### src/rtl/sram_access_controller.sv
// sram_access_controller
//   Sequences an external 16-bit SRAM for 32-bit MEM-stage loads and stores.
//   Each access is split into a low and a high halfword phase, each holding
//   address/control for WAIT_CYCLES cycles. `ready` drops while an access is
//   in flight so the pipeline can freeze on ~ready.
//
// Parameters
//   WAIT_CYCLES  cycles per halfword phase (>= 1)
//   BASE_ADDR    data-memory base byte address
//   SRAM_AW      SRAM halfword address width
//
// Ports
//   clk, rst      clock, synchronous active-high reset
//   rd_en, wr_en  load / store request (store wins when both are set)
//   address       byte address of the access
//   write_data    store data
//   read_data     load data, updated when a read completes
//   ready         1 = idle or completing, 0 = freeze pipeline
//   sram_addr     halfword address to SRAM
//   sram_dq_out   write halfword, sram_dq_in read halfword
//   sram_dq_oe    1 = controller drives the SRAM data bus
//   sram_we_n     active-low SRAM write enable
//   addr_err      (SRAM_ACCESS_CTRL_RANGE_CHECK_EN only) pulses in the
//                 completion cycle of a rejected request
//
// Optional feature macro: SRAM_ACCESS_CTRL_RANGE_CHECK_EN
//   Rejects misaligned / out-of-window requests without touching the SRAM.
//   Without it, out-of-range addresses wrap modulo the SRAM size.
//
// state | meaning
// ------+-----------------------------------------------------------
// IDLE  | no access in flight, SRAM idle, accepts a new request
// RD_LO | low halfword read phase, samples dq_in on its last cycle
// RD_HI | high halfword read phase, updates read_data on its last cycle
// WR_LO | low halfword write phase, drives write_data[15:0]
// WR_HI | high halfword write phase, drives write_data[31:16]
// DONE  | completion cycle, ready=1, always returns to IDLE

module sram_access_controller #(
  parameter int WAIT_CYCLES = 5,
  parameter int BASE_ADDR   = 1024,
  parameter int SRAM_AW     = 18
) (
  input  logic               clk,
  input  logic               rst,
  input  logic               rd_en,
  input  logic               wr_en,
  input  logic [31:0]        address,
  input  logic [31:0]        write_data,
  output logic [31:0]        read_data,
  output logic               ready,
  output logic [SRAM_AW-1:0] sram_addr,
  output logic [15:0]        sram_dq_out,
  input  logic [15:0]        sram_dq_in,
  output logic               sram_dq_oe,
  output logic               sram_we_n
`ifdef SRAM_ACCESS_CTRL_RANGE_CHECK_EN
  ,
  output logic               addr_err
`endif
);

  localparam int CW = (WAIT_CYCLES > 1) ? $clog2(WAIT_CYCLES) : 1;

  typedef enum logic [2:0] {
    IDLE  = 3'd0,
    RD_LO = 3'd1,
    RD_HI = 3'd2,
    WR_LO = 3'd3,
    WR_HI = 3'd4,
    DONE  = 3'd5
  } state_t;

  state_t state, state_next;

  logic [CW-1:0]      cnt;
  logic               last;
  logic [31:0]        offset;
  logic [SRAM_AW-1:0] lo_addr;
  logic [15:0]        wr_hi_q;
  logic [15:0]        rd_lo_q;
  logic               req;
  logic               range_err;
  logic               accept_wr;
  logic               accept_rd;
  logic               unused_offset;

  assign last    = (cnt == CW'(WAIT_CYCLES - 1));
  assign req     = rd_en | wr_en;
  // Word index is (address - base) >> 2; its low SRAM_AW-1 bits form the
  // even halfword address, so wrap-around falls out of the truncation.
  assign offset  = address - 32'(BASE_ADDR);
  assign lo_addr = {offset[SRAM_AW:2], 1'b0};
  assign unused_offset = ^{offset[31:SRAM_AW+1], offset[1:0]};

`ifdef SRAM_ACCESS_CTRL_RANGE_CHECK_EN
  localparam logic [31:0] WORD_LIMIT = 32'(1) << (SRAM_AW - 1);

  assign range_err = (address < 32'(BASE_ADDR)) ||
                     ({2'b00, offset[31:2]} >= WORD_LIMIT) ||
                     (address[1:0] != 2'b00);

  // Registered on the IDLE->DONE transition, so it is high only in DONE.
  always_ff @(posedge clk) begin
    if (rst) addr_err <= 1'b0;
    else     addr_err <= (state == IDLE) && req && range_err;
  end
`else
  assign range_err = 1'b0;
`endif

  always_ff @(posedge clk) begin
    if (rst) state <= IDLE;
    else     state <= state_next;
  end

  always_comb begin
    state_next = state;
    ready      = 1'b0;
    accept_wr  = 1'b0;
    accept_rd  = 1'b0;
    case (state)
      IDLE: begin
        ready = ~req;
        if (req) begin
          if (range_err) begin
            state_next = DONE;
          end else if (wr_en) begin
            state_next = WR_LO;
            accept_wr  = 1'b1;
          end else begin
            state_next = RD_LO;
            accept_rd  = 1'b1;
          end
        end
      end
      RD_LO:   if (last) state_next = RD_HI;
      RD_HI:   if (last) state_next = DONE;
      WR_LO:   if (last) state_next = WR_HI;
      WR_HI:   if (last) state_next = DONE;
      DONE: begin
        ready      = 1'b1;
        state_next = IDLE;
      end
      default: state_next = IDLE;
    endcase
  end

  // Bus outputs are registered so they switch exactly at phase boundaries.
  always_ff @(posedge clk) begin
    if (rst) begin
      cnt         <= '0;
      read_data   <= '0;
      sram_addr   <= '0;
      sram_dq_out <= '0;
      sram_dq_oe  <= 1'b0;
      sram_we_n   <= 1'b1;
      wr_hi_q     <= '0;
      rd_lo_q     <= '0;
    end else begin
      case (state)
        IDLE: begin
          cnt <= '0;
          if (accept_wr) begin
            sram_addr   <= lo_addr;
            sram_dq_out <= write_data[15:0];
            wr_hi_q     <= write_data[31:16];
            sram_dq_oe  <= 1'b1;
            sram_we_n   <= 1'b0;
          end else if (accept_rd) begin
            sram_addr <= lo_addr;
          end
        end
        RD_LO: begin
          if (last) begin
            cnt       <= '0;
            rd_lo_q   <= sram_dq_in;
            sram_addr <= {sram_addr[SRAM_AW-1:1], 1'b1};
          end else begin
            cnt <= cnt + 1'b1;
          end
        end
        RD_HI: begin
          if (last) begin
            cnt       <= '0;
            read_data <= {sram_dq_in, rd_lo_q};
          end else begin
            cnt <= cnt + 1'b1;
          end
        end
        WR_LO: begin
          if (last) begin
            cnt         <= '0;
            sram_dq_out <= wr_hi_q;
            sram_addr   <= {sram_addr[SRAM_AW-1:1], 1'b1};
          end else begin
            cnt <= cnt + 1'b1;
          end
        end
        WR_HI: begin
          if (last) begin
            cnt        <= '0;
            sram_dq_oe <= 1'b0;
            sram_we_n  <= 1'b1;
          end else begin
            cnt <= cnt + 1'b1;
          end
        end
        default: cnt <= '0;
      endcase
    end
  end

endmodule
### config.mk
export PLATFORM = asap7
export DESIGN_NAME = sram_access_controller
export DESIGN_NICKNAME = d
export VERILOG_FILES = /design/src/rtl/sram_access_controller.sv
export SDC_FILE = /design/constraint.sdc
export NUM_CORES = 1
export LEC_CHECK = 0
export ABC_CLOCK_PERIOD_IN_PS = 340
export BUFFER_PORTS_ARGS = -buffer_cell BUFx4_ASAP7_75t_R
export CORE_MARGIN = 1.2
export CORE_UTILIZATION = 35
export CORNER = BC
export CTS_BUF_LIST = BUFx2_ASAP7_75t_R BUFx4_ASAP7_75t_R BUFx8_ASAP7_75t_R
export CTS_CLUSTER_SIZE = 40
export DETAILED_ROUTE_END_ITERATION = 16
export PLACE_DENSITY = 0.56
export SKIP_LAST_GASP = 1
export SLEW_MARGIN = 20
export SYNTH_ARGS = -nofsm -noshare
export SYNTH_HDL_FRONTEND = slang
export SYNTH_SLANG_ARGS = --single-unit
### constraint.sdc
# times in ps, capacitances in fF
create_clock -name clk -period 340 [get_ports clk]
set_clock_uncertainty 10 [all_clocks]
set_input_delay 51 -clock clk [delete_from_list [all_inputs] [get_ports clk]]
set_output_delay 51 -clock clk [all_outputs]
set_load 1 [all_outputs]
Word-level counts from Yosys, hierarchy flattened
Index checks and enable logic that the tools add are counted. W data, S select, Z words.

Flip-flop bits (word level): 106. Output and inout port bits: 69. Logic and storage cells: 73.

$add $sub $neg: 2. Equal/unequal tests: 14. Muxes and demuxes: 26. Bitwise logic cells: 4. Reduce and logical (&&, ||, !) cells: 17.

Operators with widths (count): $mux W18 (2); $pmux W18 S2 (1); $mux W16 (2); $pmux W16 S2 (1); $sub A19 B11 Y19 const B (1); $mux W3 (4); $pmux W3 S4 (1); $reduce_and A3 Y1 (4); $mux W1 (11); $ne A2 B2 Y1 const B (5); $eq A3 B3 Y1 const B (3); $reduce_bool A2 Y1 (4); $eq A3 B2 Y1 const B (2); $pmux W1 S2 (3); $reduce_and A2 Y1 (3); $ne A2 B1 Y1 const B (2); $reduce_and A4 Y1 (1); $reduce_or A2 Y1 (2); $reduce_or A4 Y1 (1); $add A3 B1 Y3 const B (1); $eq A3 B1 Y1 const B (1); $logic_not A3 Y1 (1); $ne A3 B3 Y1 const B (1); $not A1 Y1 (3); other kinds (3) (3).

Logic depth before layout (Yosys ltp)
Depth after elaboration: 6. Gate-level depth with buffers: 7.

Worst setup path after synthesis
No wires, ideal clock.

Path type: flip-flop to flip-flop. From: register state[1]. To: register rd_lo_q[10]. Setup time: 15.2 ps. Data arrival time: 170.9 ps. Data required time: 314.8 ps. Slack: 144.0 ps. Stages on the path, launching flop included: 7. Buffers on the path: 2. Clock period less this slack: 196.0 ps. Path through: DFFHQNx1 INVx1 OR5x1 BUFx2 BUFx3 NAND2x1 OA211x2.

Word-level cells in the longest chain between the ends: 2.

Ends and longest elaborated chain: start, declared (line 74) `state_t state, state_next;`; start signal, assigned (line 114) `else state <= state_next;`; $eq A3 B1 Y1 (line 161) `case (state)`; $reduce_and A2 Y1 (no line); end signal, assigned (line 177) `rd_lo_q <= sram_dq_in;`; end, declared (line 81) `logic [15:0] rd_lo_q;`.

Every way passes these cells. A chain may end at the register's enable or synchronous reset.

Final worst setup path
From: register state[0]. To: register sram_addr[0].

Word-level cells in the longest chain between the ends: 4. Elaborated cells between the ends (all ways): 12. Those cells by class: eq/ne: 4; mux: 4; reduce/logical: 4.

Ends and longest elaborated chain: $eq A3 B2 Y1, or another cell as far along (line 161); $reduce_or A2 Y1 (no line) / $mux W1 (equally long branches); $ne A2 B1 Y1 (no line), or another cell as far along; $reduce_and A3 Y1 (no line) / $pmux W18 S2 (equally long branches); end signal, assigned (line 165) `sram_addr <= lo_addr;`; end signal, assigned (line 171) `sram_addr <= lo_addr;`; end signal, assigned (line 178) `sram_addr <= {sram_addr[SRAM_AW-1:1], 1'b1};`; end, declared (line 52) `output logic [SRAM_AW-1:0] sram_addr,`.

Parallel ways exist; a longest one is shown, timed or not. The select of a mux whose other input is x is not followed.

==> summary.txt <==
Die
  – Die width: 16.5 µm
  – Site Rows: 51
  – Die H: 16.5 µm
  – Initial core utilization: 36.1%
  – IO Pins: 153
  – Die ar.: 274 µm²
  – Core box area: 194 µm²

Clock tree
  – CTS buffer count: 9
  – Clk slew on worst S/H paths: 22 ps
  – Max clock buf depth: 2
  – # resized after CTS: 0
  – # hold bufs at CTS: 0
  – CTS Sinks: 106
  – H-tree depth: 3
  – CTS tree: done
  – Post-CTS Setup Repair Bufs: 0
  – Root Buffer: BUFx4
  – Clk Latency, worst-skew pair: 49 ps

Routing
  – DRT antenna net count: 0
  – DRT Pass-1 Iters: 4
  – Vias per cell: 6.52
  – Aggregate routed wire length: 1.46 mm
  – Top sig layer: M5
  – Post-route DRC: 0
  – DR iter-0 viols: 148
  – Routed vias: 4978
  – M4 routed WL: 116 µm
  – Routed len/inst: 1.91 µm
  – M3 WL: 652 µm
  – M2 Wirelength: 617 µm

Placement
  – Placed inst area: 84.2 µm²
  – Port bufs: 137
  – Routability cong.: 0.517
  – Place WS: 75.3 ps
  – Hpwl dp: 1.04 mm

Final layout
  – Fin nets: 742
  – Design Area, Final: 85.5 µm²
  – Final core utilization: 44.1%
  – # diodes: 0
  – Share of layout cells above drive strength 1: 42.7%
  – Commonest non-fill, non-tap cells in the layout: 146 x BUFx4, 107 x INVx1, 106 x DFFHQNx1
  – Synth-to-Final Area Change: 22.1%
  – Most common cell after layout, fill and taps aside: BUFx4

Synthesis
  – Syn_area_per_cell: 0.128 µm²
  – Synth top area share: 44.1%
  – Asr flop ratio synth: 0%
  – Post-Syn Nets: 630
  – Most used DFF post-synth: DFFHQNx1
  – Syn. warnings: 1
  – Synth Instances: 546
  – Netlist cell types: 27
  – Largest cells by area after synthesis: DFFHQNx1 44%, OA211x2 14%, NAND2x1 8.7%
  – Cell Area, Synth: 70.0 µm²
  – Post-synth top area cell: DFFHQNx1
  – #FFs+latches synth: 106
  – Sequential cell area fraction in the yosys report: 44.1%

Critical path
  – Worst setup path start: state[0]$_SDFFE_PP0P_
  – Worst Path Buf+Inv: 1
  – Critical Path RT: 374 ps
  – Slowest stage cell, crit path: OA211x2
  – Worst-path cell chain: BUFx3 > OA211x2 > NAND2x1 > AO32x1 > AND2x2
  – CP peak stage delay: 55 ps
  – Family with the most delay on the worst path: compound AO/OA/AOI/OAI gates
  – WS Path Type: reg2reg
  – Crit Path Max Fanout: 22
  – CP arrival: 298 ps
  – Worst setup SP type: flip-flop
  – CP endpoint kind: flip-flop
  – FF-to-FF Start: state[0]$_SDFFE_PP0P_

Power
  – Maximum vdd drop: 4.80 mV
  – Pwr per Cell Area: 18200 nW/µm²
  – Leak Pwr: 52.9 nW
  – Overall Power: 0.00156 W

STA
  – Fin crit share: 77.7%
  – Unrepaired setup endpoints after global routing: no
  – Slew Limit Fails: 0
  – Final hold vios: 0
  – Max-slew headroom: 67.9%
  – Fmax: 3780 MHz
  – Sum Neg Setup Slack: 0 ps
  – Final setup fails: 0
  – Slew @ Worst Pin: 103 ps
  – Setup slack after layout: 75.8 ps
  – Minimum clock period after layout: 264 ps

Global routing
  – Vias in the first global route: 4759
  – Total track usage: 6.48%
  – First-pass GRT wire length: 2.35 mm
  – Largest net degree at the start of global routing: 55
  – GRT Residual Overflow: 0

Worst hold path
  – Class of the worst hold path: in2reg
  – Worst Hold Launch: write_data[28]

Status
  – Status: finished, final reports clean

Run
  – Max Cap Viol: 0
==> power breakdown <==
part / switching (W) / internal [W]
clock network: 0.000150 / 0.0000845
registers: 0.0000543 / 0.000635
logic: 0.000298 / 0.000337
==> cell type report <==
type / instances / area, µm²
Multi-Input combinational cell: 287 / 30.7
Fill cell: 1005 / 109
Sequential cell: 106 / 30.9
Inverter: 108 / 4.74
Tap cell: 102 / 2.97
Clock inverter: 3 / 0.204
Clock buffer: 11 / 1.17
Timing Repair Buffer: 146 / 14.8
==> per-stage QoR <==
step | std cells | hold slack (ps)
2_1_floorplan | 546 | 29.1
3_3_place_gp | 749 | 30.5
3_5_place_dp | 749 | 30.9
4_1_cts | 763 | 12.1
5_1_grt | 763 | 10.5
6_report | 763 | 14.4
==> cells in the mapped netlist (2+ instances only) <==
library cell    n
OAI21x1         2
NAND2x1        70
AOI21x1         2
AO21x1         21
OR4x1          21
BUFx2          33
NOR2x1          4
AND3x1         18
BUFx6f          4
AO32x1          3
AND2x2          5
INVx1         107
AOI211x1       18
OR3x1           3
AND4x1          2
DFFHQNx1      106
XNOR2x2         8
OR2x2           4
OR5x1           2
BUFx3           8
OA211x2        83
OA21x2         17
==> registers in the layout (all words and copies together) (netlist names) <==
| signal | flops |
|---|---|
| sram_we_n | 1 |
| cnt | 3 |
| read_data | 32 |
| state | 3 |
| rd_lo_q | 16 |
| sram_dq_oe | 1 |
| sram_addr | 18 |
| wr_hi_q | 16 |
| sram_dq_out | 16 |
==> final timing paths <==
check                                to  slack [ps]  cells after the start
max           sram_addr[0]$_SDFFE_PP0P_          76                      5
min            wr_hi_q[12]$_SDFFE_PP0P_          14                      2
max reg2reg   sram_addr[0]$_SDFFE_PP0P_          76                      5
min reg2reg  sram_addr[11]$_SDFFE_PP0P_          32                      1
==> worst register-to-register path: stages (launching register included) <==
cell      delay, ps
DFFHQNx1         52
BUFx3            30
OA211x2          60
NAND2x1          59
AO32x1           32
AND2x2           15
==> per-layer routing <==
metal  GRT usage [%]  up-vias
M7                 0        -
M6                 0        0
M5              2.75        0
M4              2.58       78
M3              11.7      238
M2              14.8     2622
M1                 -     2040
==> cells by family after synthesis <==
family	share of synthesized area [%]
buffers and inverters	12.0
AO/OA/AOI/OAI	24.6
AND/OR/NAND/NOR	17.2
flip-flops	44.1
XOR/XNOR	2.06
(Power assumes the default switching activity.)
